File: config.mk
export PLATFORM = ihp-sg13g2
export DESIGN_NAME = regfile_writeback
export DESIGN_NICKNAME = d
export VERILOG_FILES = /design/src/rtl/regfile_writeback.sv
export SDC_FILE = /design/constraint.sdc
export NUM_CORES = 1
export LEC_CHECK = 0
export BUFFER_PORTS_ARGS = -buffer_cell sg13g2_buf_2
export CAP_MARGIN = 25
export CORE_ASPECT_RATIO = 1.25
export CORE_MARGIN = 24
export CORE_UTILIZATION = 67
export CTS_BUF_LIST = sg13g2_buf_4 sg13g2_buf_8 sg13g2_buf_16
export CTS_CLUSTER_DIAMETER = 40
export DETAILED_ROUTE_END_ITERATION = 7
export GPL_ROUTABILITY_DRIVEN = 0
export GPL_TIMING_DRIVEN = 0
export PLACE_DENSITY = 0.88
export SLEW_MARGIN = 20
export SYNTH_ARGS = -nofsm -noshare
export SYNTH_HDL_FRONTEND = slang
export SYNTH_SLANG_ARGS = --single-unit
File: constraint.sdc
create_clock -name clk -period 2.6 [get_ports clk]
set_clock_uncertainty 0.05 [all_clocks]
set_input_delay 0 -clock clk [delete_from_list [all_inputs] [get_ports clk]]
set_output_delay 0 -clock clk [all_outputs]
set_load 0.03 [all_outputs]
File: src/rtl/regfile_writeback.sv
// Write-back register file: 32x32 array behind a one-entry commit buffer,
// with same-cycle bypass and a post-reset clear sequencer.
module regfile_writeback #(
    parameter int DW = 32,
    parameter int AW = 5
) (
    input  logic          clk,
    input  logic          reset,
    input  logic [AW-1:0] RA1,
    input  logic [AW-1:0] RA2,
    output logic [DW-1:0] RD1,
    output logic [DW-1:0] RD2,
    input  logic [AW-1:0] WA,
    input  logic [DW-1:0] WD,
    input  logic          WZ,
    input  logic          W_valid,
    output logic          W_ready,
    output logic          Zflag,
    output logic          busy
);

    typedef enum logic {
        CLEAR = 1'b0,
        RUN   = 1'b1
    } state_t;

    localparam int DEPTH = 2 ** AW;
    localparam logic [AW-1:0] CNT_ONE = AW'(1);
    localparam logic [AW-1:0] CNT_MAX = {AW{1'b1}};

    state_t        state_q;
    logic [AW-1:0] cnt_q;
    logic          pend_v_q;
    logic [AW-1:0] pend_a_q;
    logic [DW-1:0] pend_d_q;
    logic          zflag_q;

    logic [DW-1:0] mem_q [DEPTH];

    logic          accept;
    logic          mem_we;
    logic [AW-1:0] mem_wa;
    logic [DW-1:0] mem_wd;

    assign W_ready = (state_q == RUN);
    assign busy    = (state_q == CLEAR);
    assign Zflag   = zflag_q;
    assign accept  = W_valid && W_ready;

    always_ff @(posedge clk) begin
        if (reset) begin
            state_q  <= CLEAR;
            cnt_q    <= '0;
            pend_v_q <= 1'b0;
            zflag_q  <= 1'b0;
        end else begin
            unique case (state_q)
                CLEAR: begin
                    cnt_q <= cnt_q + CNT_ONE;
                    if (cnt_q == CNT_MAX) begin
                        state_q <= RUN;
                    end
                end
                RUN: begin
                    if (accept) begin
                        zflag_q <= WZ;
                    end
                end
                default: state_q <= CLEAR;
            endcase
            pend_v_q <= accept;
        end
    end

    always_ff @(posedge clk) begin
        if (accept && !reset) begin
            pend_a_q <= WA;
            pend_d_q <= WD;
        end
    end

    // Clear and commit never overlap: nothing is pending while clearing.
    always_comb begin
        mem_we = 1'b0;
        mem_wa = '0;
        mem_wd = '0;
        if (!reset) begin
            if (state_q == CLEAR) begin
                mem_we = 1'b1;
                mem_wa = cnt_q;
            end else if (pend_v_q && (pend_a_q != '0)) begin
                mem_we = 1'b1;
                mem_wa = pend_a_q;
                mem_wd = pend_d_q;
            end
        end
    end

    always_ff @(posedge clk) begin
        if (mem_we) begin
            mem_q[mem_wa] <= mem_wd;
        end
    end

    function automatic logic [DW-1:0] rd(input logic [AW-1:0] a);
        logic [DW-1:0] r;
        r = '0;
        if (state_q == RUN && a != '0) begin
            if (pend_v_q && pend_a_q == a) begin
                r = pend_d_q;
            end else begin
                r = mem_q[a];
            end
        end
        return r;
    endfunction

    assign RD1 = rd(RA1);
    assign RD2 = rd(RA2);

endmodule

==> flow_metrics.tcl, run 1 <==
set metrics [dict create \
    antenna_cells 0 \
    nWellTaps 0 \
    initial_core_util_pct 67.8 \
    overflow 0 \
    cts_made_buffers 214 \
    violations "DRC, fanout limit, setup timing" \
    yosysSeqAreaShare_pct 48.0 \
    crit_required_ns 2.55 \
    dr.first_iter.drc_count 9160 \
    start_kind "input port" \
    io_buffers 106 \
    vias 58000 \
    ctsRootBufferMaster "buf_16" \
    cts.sinks 1069 \
    synth_top_area_share_pct 48.0 \
    path_common_cell "buf_2" \
    place_area_mm2 0.121 \
    grt_pass1_wl_mm 557 \
    ys.flop_type "dfrbpq_1" \
    core-area_mm2 0.161 \
    crit_family "buffers and inverters" \
    syn_avg_cell_area_um2 22.3 \
    ys_warn_count 1 \
    endpoint_kind "primary output" \
    drt-pass1-iter-count 8 \
    netlist_instances 4890 \
    fin_nets 6876 \
    path_max_fanout 8 \
    worst-path-buf-inv 6 \
    grt_max_degree 17 \
    htreeDepth 5 \
    drv_cap 0 \
    p_switching_uw 7870 \
    holdPathStages 3 \
    path_clk_slew_ns 0.02 \
    ant_nets 0 \
    syn_to_final_growth_pct 22.6 \
    clk_latency_ns 0.45 \
    hold_violations 0 \
    wl_metal3_mm 153 \
    routed_wl_mm 424 \
    ff_latch_area_mm2 0.0524 \
    wirelength_metal2_mm 150 \
    fillers 4524 \
    cts_tree "built" \
    vias_per_cell 8.37 \
    cp_slowest_cell "buf_1" \
    cp_data_arrival_time_ns 2.67 \
    antenna_found_initial 1 \
    worst_pin_slew_ns 0.933 \
    setup_viol 31 \
    rows 118 \
    slowest_delay_ns 0.47 \
    multiInputGateArea_mm2 0.0472 \
    finish.instance_area_mm2 0.134 \
    chipHeight_um 499 \
    drive_gt1_share_pct 15.7 \
    min_path_type "input port to flip-flop" \
    max_freq_mhz 368 \
    grt_usage_pct 25.9 \
    ff2ff_path_depth 12 \
    seqPwrFrac_pct 50.0 \
    power_density_mw_per_mm2 334 \
    pin_count 118 \
    yosysTopAreaCell "dfrbpq_1" \
    wl_per_cell_um 61.3 \
    timing.final.ws_setup_ns -0.119 \
    post-dp-hpwl_mm 300 \
    synth_seq_cells 1069 \
    fin_crit_sh_pct 105 \
    leakagePower_uw 3.00 \
    grt_pass1_vias 52700 \
    power_uw 44700 \
    cp.depth 10 \
    drc_errors 32 \
    min_period_ns 2.72 \
    place_inst 6553 \
    finalMaxSlewViolations 0 \
    die_width_um 409 \
    ir_worst_vdd_uv 7410 \
    relSlewSlack_pct 62.8 \
    power.share.clock_pct 44.1 \
    crit_chain "buf_4 > buf_2 > buf_1 > buf_2 > buf_1 > mux4_1 > a22oi_1 > nand4_1 > a21o_1 > buf_2" \
    clockBufferDepth 4 \
    netlist_area_mm2 0.109 \
    dieArea_mm2 0.204 \
    utilization_pct 83.1 \
    synthTopCellsByArea "dfrbpq_1 48%, mux4_1 15%, mux2_1 10%, o21ai_1 5.0%, nand2_1 4.4%" \
    power.internal_uw 36800 \
    r2r_slack_ns -0.06 \
    switching_share_pct 17.6 \
    status "finished, violations left" \
    fanout_violations 1 \
    fin_cells 6927 \
    crit_type "input port to primary output" \
    synthDistinctLibCells 39 \
    power_frac_comb_pct 6.0 \
    metal4WireLength_mm 109 \
]
[per-stage QoR]
stage                     setup TNS (ns)  hold WS, ns  setup WS (ns)
after detailed placement          -57.94        0.130         -0.731
after CTS                              0      0.00185        0.00178
after global placement                 0        0.132          0.568
after floorplan                        0       0.0569           1.08
final                              -1.28       0.0550         -0.119
after global routing            -0.00617     0.000913       -0.00617
[power groups by stage]
stage                     combinational [µW]  clock (µW)  sequential (µW)
after global placement                  2100           0            22500
after global routing                    2630       20000            22300
after CTS                               2420       19300            22300
final                                   2660       19700            22300
after floorplan                         1520           0            22500
after detailed placement                2340           0            22500
[cells in the mapped netlist (6+ instances only)]
master / instances
nand4_1: 41
nor2b_1: 16
nor2_1: 181
mux4_1: 438
and3_1: 10
nand3_1: 51
nand3b_1: 6
nand2_1: 659
a21oi_1: 44
buf_2: 183
nor3_1: 46
buf_16: 18
and4_1: 32
and2_1: 107
a22oi_1: 106
buf_8: 173
nand2b_1: 12
buf_1: 77
or4_1: 57
mux2_1: 611
a221oi_1: 42
xnor2_1: 9
buf_4: 168
a21o_1: 47
dfrbpq_1: 1069
o21ai_1: 605
nand2_2: 57
[cell families after synthesis]
family                 count (synthesis)  synth area share [%]
AO/OA/AOI/OAI                        845                  7.57
XOR/XNOR                              14                 0.186
buffers and inverters                623                  8.78
flip-flops                          1069                  48.0
multiplexers                        1049                  25.4
other                                  1               0.00665
AND/OR/NAND/NOR                     1289                  10.0
[routing by layer]
layer / vias up / GRT usage [%] / share of wire, %
Metal1: 22100 / - / -
Metal2: 27300 / 53.4 / 35
Metal3: 7348 / 34.9 / 36
Metal5: - / 0.965 / 2.8
Metal4: 1189 / 17.8 / 26
[tightest hold or removal path: cells and delay by family]
kind | cells | cell delay (ns)
buf+inv | 2 | 0.42
mux | 1 | 0.08
[flip-flops by register name, indices dropped and copies added (netlist names)]
signal,flops
W_ready,1
Zflag,1
cnt_q,5
mem_q,1024
pend_a_q,5
pend_d_q,32
pend_v_q,1
[layout make-up]
cell class,instances,area share (%)
Timing Repair Buffer,653,4.24
Inverter,4,0.0203
Clock buffer,247,8.03
Tie cell,1069,5.80
Multi-Input combinational cell,3197,35.3
Sequential cell,1069,39.1
Clock inverter,71,0.367
Buffer,617,7.13
[worst paths after layout]
kind | from | to
max | RA1[2] | RD1[26]
max reg2reg | W_ready$_SDFF_PP0_ | mem_q[3][13]$_DFFE_PP_
min | WD[30] | pend_d_q[30]$_DFFE_PP_
min reg2reg | mem_q[0][2]$_DFFE_PP_ | mem_q[0][2]$_DFFE_PP_
[layout by cell type (no fill, tap or decap), types with 47 or more instances in the layout]
cell,count
nand2_1,659
nand3_1,51
mux2_1,611
buf_2,361
dlygate4sd3_1,56
or4_1,57
tiehi,1069
nor2_1,181
nand2_2,57
buf_16,244
a22oi_1,106
dfrbpq_1,1069
mux4_1,438
buf_1,481
a21o_1,47
buf_8,196
and2_1,105
buf_4,179
o21ai_1,605
[what timing repair did]
item                                    CTS  global route
hold buffers                             55             1
pin swaps                                10             6
setup buffers                             0             2
endpoints found under the setup margin  434           529
gates resized for setup                  57            44
endpoints found under the hold margin    39             1
Power figures use the tool's default switching activity.
==> run 2: changes to the inputs <==
--- a/config.mk
+++ b/config.mk
@@ -16,6 +16,7 @@
 export GPL_ROUTABILITY_DRIVEN = 0
 export GPL_TIMING_DRIVEN = 0
 export PLACE_DENSITY = 0.88
+export SETUP_SLACK_MARGIN = 0.3
 export SLEW_MARGIN = 20
 export SYNTH_ARGS = -nofsm -noshare
 export SYNTH_HDL_FRONTEND = slang
==> flow_metrics.tcl, run 2 (synthesized netlist as in run 1, its figures left out) <==
set metrics [dict create \
    pin_count 118 \
    antenna_found_initial 0 \
    holdWs_ns 0.0620 \
    power.share.clock_pct 44.2 \
    reg_top3 "mem_q: 1024 flops, pend_d_q: 32 flops" \
    io_buffers 106 \
    status "finished, violations left" \
    antenna_cells 0 \
    fillers 4245 \
    crit_family "buffers and inverters" \
    cp_data_arrival_time_ns 2.53 \
    fin_nets 6901 \
    ant_nets 0 \
    grt_usage_pct 26.3 \
    fanout_violations 1 \
    vias_per_cell 8.76 \
    ir_worst_vdd_uv 19700 \
    initial_core_util_pct 67.8 \
    final_common_cell "tiehi" \
    max_freq_mhz 387 \
    utilization_pct 84.0 \
    path_max_fanout 8 \
    endpoint_kind "primary output" \
    power_density_mw_per_mm2 332 \
    die_width_um 409 \
    min_period_ns 2.58 \
    crit_chain "buf_4 > buf_4 > buf_4 > buf_1 > buf_2 > buf_2 > mux4_1 > a22oi_1 > and4_1 > o21ai_1 > buf_2" \
    r2r_slack_ns 0.22 \
    worstReg2RegStart "W_ready$_SDFF_PP0_" \
    power_uw 44900 \
    cts_made_buffers 214 \
    setup_viol 0 \
    dieArea_mm2 0.204 \
    clk_latency_ns 0.46 \
    syn_to_final_growth_pct 23.9 \
    rsz0062_at_grt "yes" \
    htreeDepth 5 \
    grt_pass1_vias 53400 \
    place_area_mm2 0.121 \
    slowest_delay_ns 0.32 \
    switching_share_pct 18.0 \
    drive_gt1_share_pct 18.7 \
    worst-path-buf-inv 7 \
    power_frac_comb_pct 6.1 \
    grt_pass1_wl_mm 567 \
    nWellTaps 0 \
    ctsRootBufferMaster "buf_16" \
    hold_violations 0 \
    clockBufferDepth 4 \
    grt_max_degree 17 \
    finish.instance_area_mm2 0.135 \
    routed_wl_mm 451 \
    cts.sinks 1069 \
    wl_per_cell_um 64.9 \
    cp_slowest_cell "buf_1" \
    chipHeight_um 499 \
    vias 60900 \
    seqPwrFrac_pct 49.7 \
    fin_crit_sh_pct 99.3 \
    rows 118 \
    leakagePower_uw 2.99 \
    power.internal_uw 36800 \
    relSlewSlack_pct 67.5 \
    start_kind "input port" \
    overflow 0 \
    drt-pass1-iter-count 8 \
    dr.first_iter.drc_count 9999 \
    crit_type "input port to primary output" \
    p_switching_uw 8080 \
    crit_required_ns 2.55 \
    top_register "mem_q" \
    path_clk_slew_ns 0.03 \
    drc_errors 7 \
    most-common-layout-cells "1069 x tiehi, 1065 x dfrbpq_1, 658 x nand2_1" \
    core-area_mm2 0.161 \
    min_from "WD[28]" \
    critPathLaunch "RA1[0]" \
    finalMaxSlewViolations 0 \
    worst_pin_slew_ns 0.814 \
    min_path_type "input port to flip-flop" \
    cts_tree "built" \
    violations "DRC, fanout limit" \
    largest_reg_flops 1024 \
    post-dp-hpwl_mm 300 \
    drv_cap 0 \
]
## run 2: cell count changes in the layout (fill, tap and decap cells not counted), sizes merged
cell and change:
buf +24, dlygate4sd3 +1
## run 2: worst paths after layout
kind                       endpoint  cells past startpoint
max                          RD1[2]                     11
min          pend_d_q[28]$_DFFE_PP_                      3
max reg2reg  mem_q[24][6]$_DFFE_PP_                     12
min reg2reg  mem_q[0][21]$_DFFE_PP_                      1
## run 2: power groups by stage
| stage | clock (µW) | combinational (µW) | sequential, µW |
|---|---|---|---|
| 3_5_place_dp | 0 | 2340 | 22500 |
| 6_report | 19800 | 2750 | 22300 |
| 3_3_place_gp | 0 | 2100 | 22500 |
| 2_1_floorplan | 0 | 1520 | 22500 |
| 4_1_cts | 19300 | 2440 | 22300 |
| 5_1_grt | 20100 | 2680 | 22300 |
## run 2: layer usage
| layer | GRT usage [%] | vias up | wire length (µm) |
|---|---|---|---|
| Metal5 | 1.30 | - | 16900 |
| Metal4 | 18.9 | 1840 | 122000 |
| Metal3 | 34.9 | 8389 | 156000 |
| Metal2 | 53.8 | 28500 | 157000 |
| Metal1 | - | 22200 | - |
## run 2: worst reg2reg max path: stages (launching register included)
cell and delay [ns]:
dfrbpq_2 0.20, buf_16 0.09, buf_16 0.07, buf_2 0.12, nand2b_1 0.18, a221oi_1 0.25
buf_2 0.22, nand4_1 0.25, buf_8 0.16, buf_4 0.16, buf_16 0.11, buf_1 0.20
o21ai_1 0.18
## run 2: final cells by class
class | instances | area (µm²) | share of cell area, %
Tie cell | 1069 | 7760 | 5.74
Sequential cell | 1069 | 52400 | 38.7
Inverter | 4 | 27.2 | 0.0201
Buffer | 619 | 9800 | 7.25
Multi-Input combinational cell | 3197 | 47300 | 34.9
Clock buffer | 247 | 10700 | 7.94
Clock inverter | 71 | 492 | 0.363
Timing Repair Buffer | 676 | 6820 | 5.04
## run 2: what timing repair did
item	in CTS	in global routing
setup buffers	2	22
pin swaps	22	38
gates cloned	0	0
gates resized for setup	230	187
hold buffers	55	2
endpoints found under the setup margin	880	730
hold endpoints to repair	39	2
## run 2: per-stage QoR
step / TNS, ns / cells / setup slack, ns
2_1_floorplan: 0 / 5958 / 1.08
3_3_place_gp: 0 / 6064 / 0.568
3_5_place_dp: -57.94 / 6553 / -0.731
4_1_cts: 0 / 6928 / 0.272
5_1_grt: 0 / 6952 / 0.113
6_report: 0 / 6952 / 0.0184
==> run 3: changes to the inputs <==
--- a/config.mk
+++ b/config.mk
@@ -5,11 +5,12 @@
 export SDC_FILE = /design/constraint.sdc
 export NUM_CORES = 1
 export LEC_CHECK = 0
+export ABC_AREA = 1
 export BUFFER_PORTS_ARGS = -buffer_cell sg13g2_buf_2
 export CAP_MARGIN = 25
 export CORE_ASPECT_RATIO = 1.25
 export CORE_MARGIN = 24
-export CORE_UTILIZATION = 67
+export CORE_UTILIZATION = 68
 export CTS_BUF_LIST = sg13g2_buf_4 sg13g2_buf_8 sg13g2_buf_16
 export CTS_CLUSTER_DIAMETER = 40
 export DETAILED_ROUTE_END_ITERATION = 7
==> flow_metrics.tcl, run 3 <==
set metrics [dict create \
    ir_worst_vdd_uv 26100 \
    synth_top_area_share_pct 42.5 \
    power_density_mw_per_mm2 315 \
    clk_latency_ns 0.51 \
    netlist_instances 9310 \
    rows 125 \
    ant_nets 0 \
    grt_pass1_wl_mm 690 \
    io_buffers 108 \
    endpoint_kind "primary output" \
    pin_count 118 \
    fin_crit_sh_pct 96.8 \
    wl_per_cell_um 44.3 \
    die_width_um 429 \
    max_freq_mhz 397 \
    initial_core_util_pct 68.5 \
    htreeDepth 5 \
    leakagePower_uw 2.98 \
    utilization_pct 85.0 \
    vias 84600 \
    ys_warn_count 1 \
    fanout_violations 1 \
    finalMaxSlewViolations 0 \
    chipHeight_um 524 \
    path_clk_slew_ns 0.02 \
    yosysTopAreaCell "dfrbpq_1" \
    multiInputGateArea_mm2 0.0536 \
    vias_per_cell 7.24 \
    synth_seq_cells 1069 \
    cts_tree "built" \
    drt-pass1-iter-count 8 \
    path_max_fanout 8 \
    dieArea_mm2 0.225 \
    grt_pass1_vias 74200 \
    drv_cap 0 \
    antenna_found_initial 1 \
    finish.instance_area_mm2 0.153 \
    synthTopCellsByArea "dfrbpq_1 42%, nand2_1 19%, o21ai_1 9.7%, nand3_1 8.7%, inv_1 4.0%" \
    grt_usage_pct 28.6 \
    dr.first_iter.drc_count 14400 \
    ys.flop_type "dfrbpq_1" \
    core-area_mm2 0.180 \
    drive_gt1_share_pct 11.6 \
    synth_most_common_cell "nand2_1" \
    crit_required_ns 2.55 \
    final_common_cell "nand2_1" \
    place_area_mm2 0.137 \
    post-dp-hpwl_mm 402 \
    relSlewSlack_pct 75.5 \
    power_uw 48200 \
    top_register "mem_q" \
    routed_wl_mm 517 \
    ctsRootBufferMaster "buf_16" \
    yosysSeqAreaShare_pct 42.5 \
    syn_to_final_growth_pct 24.0 \
    rsz0062_at_grt "yes" \
    ff_latch_area_mm2 0.0524 \
    hold_violations 0 \
    status "finished, violations left" \
    overflow 0 \
    fillers 6207 \
    drc_errors 7 \
    crit_type "input port to primary output" \
    clockBufferDepth 4 \
    worst_pin_slew_ns 0.614 \
    min_period_ns 2.52 \
    start_kind "input port" \
    synth_common_cells "3160 x nand2_1, 1314 x o21ai_1, 1178 x nand3_1, 1069 x dfrbpq_1, 895 x inv_1" \
    netlist_area_mm2 0.123 \
    fin_nets 11600 \
    reg_top3 "mem_q: 1024 flops, pend_d_q: 32 flops" \
    setup_viol 0 \
    holdWs_ns 0.0916 \
    most-common-layout-cells "3115 x nand2_1, 1314 x o21ai_1, 1178 x nand3_1" \
    cts.sinks 1069 \
    nWellTaps 0 \
    syn_avg_cell_area_um2 13.2 \
    largest_reg_flops 1024 \
    cts_made_buffers 230 \
    cp_data_arrival_time_ns 2.47 \
    synthDistinctLibCells 28 \
    violations "DRC, fanout limit" \
    grt_max_degree 17 \
    min_path_type "input port to flip-flop" \
]
-- run 3: cell types whose count changed after synthesis, moves of 104 or more --
cell,delta
a21oi_1,+246
a22oi_1,-104
and2_1,-107
buf_1,+242
buf_4,-117
inv_1,+892
mux2_1,-577
mux4_1,-438
nand2_1,+2501
nand3_1,+1127
o21ai_1,+709
-- run 3: final cells by class --
class	count	share of cell area, %
diodes	1	0.00356
plain buffers	864	8.36
clock buffers	291	8.25
clock inverters	74	0.356
inverters	899	3.21
multi-input cells	6477	35.1
flip-flops and latches	1069	34.3
tie cells	1069	5.07
repair buffers	930	5.42
-- run 3: per-layer routing --
layer / global-route usage, % / routed length [µm] / share of wire (%) / vias to the layer above
Metal1: - / - / - / 33900
Metal4: 18.0 / 135000 / 26 / 2746
Metal5: 3.03 / 31400 / 6.1 / -
Metal2: 56.8 / 165000 / 32 / 36600
Metal3: 39.7 / 185000 / 36 / 11300
-- run 3: timing repair --
item	4_1_cts	5_1_grt
endpoints found under the hold margin	43	2
pin swaps	31	29
setup endpoints to repair	886	583
hold buffers	72	2
gates resized for setup	166	123
setup buffers	7	0
-- run 3: kinds of logic (layout without fill, tap and decap cells) --
| group | Yosys count | count (layout) | share of synthesized area, % |
|---|---|---|---|
| simple gates | 4828 | 4828 | 30.8 |
| buf+inv | 1763 | 3058 | 14.3 |
| compound gates | 1608 | 1608 | 11.8 |
| flops | 1069 | 1069 | 42.5 |
| mux | 34 | 34 | 0.500 |
| xor+xnor | 7 | 7 | 0.0824 |
| other cells | 1 | 1070 | 0.00589 |
-- run 3: path summary, 6_finish.rpt --
check | slack (ns) | depth (start not counted) | endpoint | from
hold reg to reg | 0.24 | 2 | mem_q[11][23]$_DFFE_PP_ | mem_q[11][23]$_DFFE_PP_
hold / removal | 0.09 | 3 | pend_d_q[7]$_DFFE_PP_ | WD[7]
setup / recovery | 0.08 | 14 | RD1[14] | RA1[2]
setup reg to reg | 0.26 | 15 | mem_q[2][18]$_DFFE_PP_ | W_ready$_SDFF_PP0_
-- run 3: stage by stage --
stage	setup TNS, ns	setup slack (ns)	instances
3_5_place_dp	-14.34	-0.410	11200
4_1_cts	0	0.301	11700
2_1_floorplan	0	1.06	10400
6_report	0	0.0826	11700
5_1_grt	0	0.254	11700
3_3_place_gp	0	0.352	10500
-- run 3: where the power goes --
| group | internal (µW) | total, µW | switching (µW) |
|---|---|---|---|
| registers | 22300 | 22300 | 13.7 |
| logic | 876 | 3420 | 2540 |
| clock network | 15600 | 22500 | 6830 |
-- run 3: worst max-delay path: stages --
cell,delay (ns)
buf_2,0.08
inv_1,0.15
buf_4,0.19
buf_2,0.13
buf_2,0.19
buf_4,0.20
buf_4,0.19
nand3_1,0.12
nand3_1,0.05
nand3_1,0.39
nand2_1,0.27
nand2_1,0.10
a21oi_1,0.15
buf_2,0.18
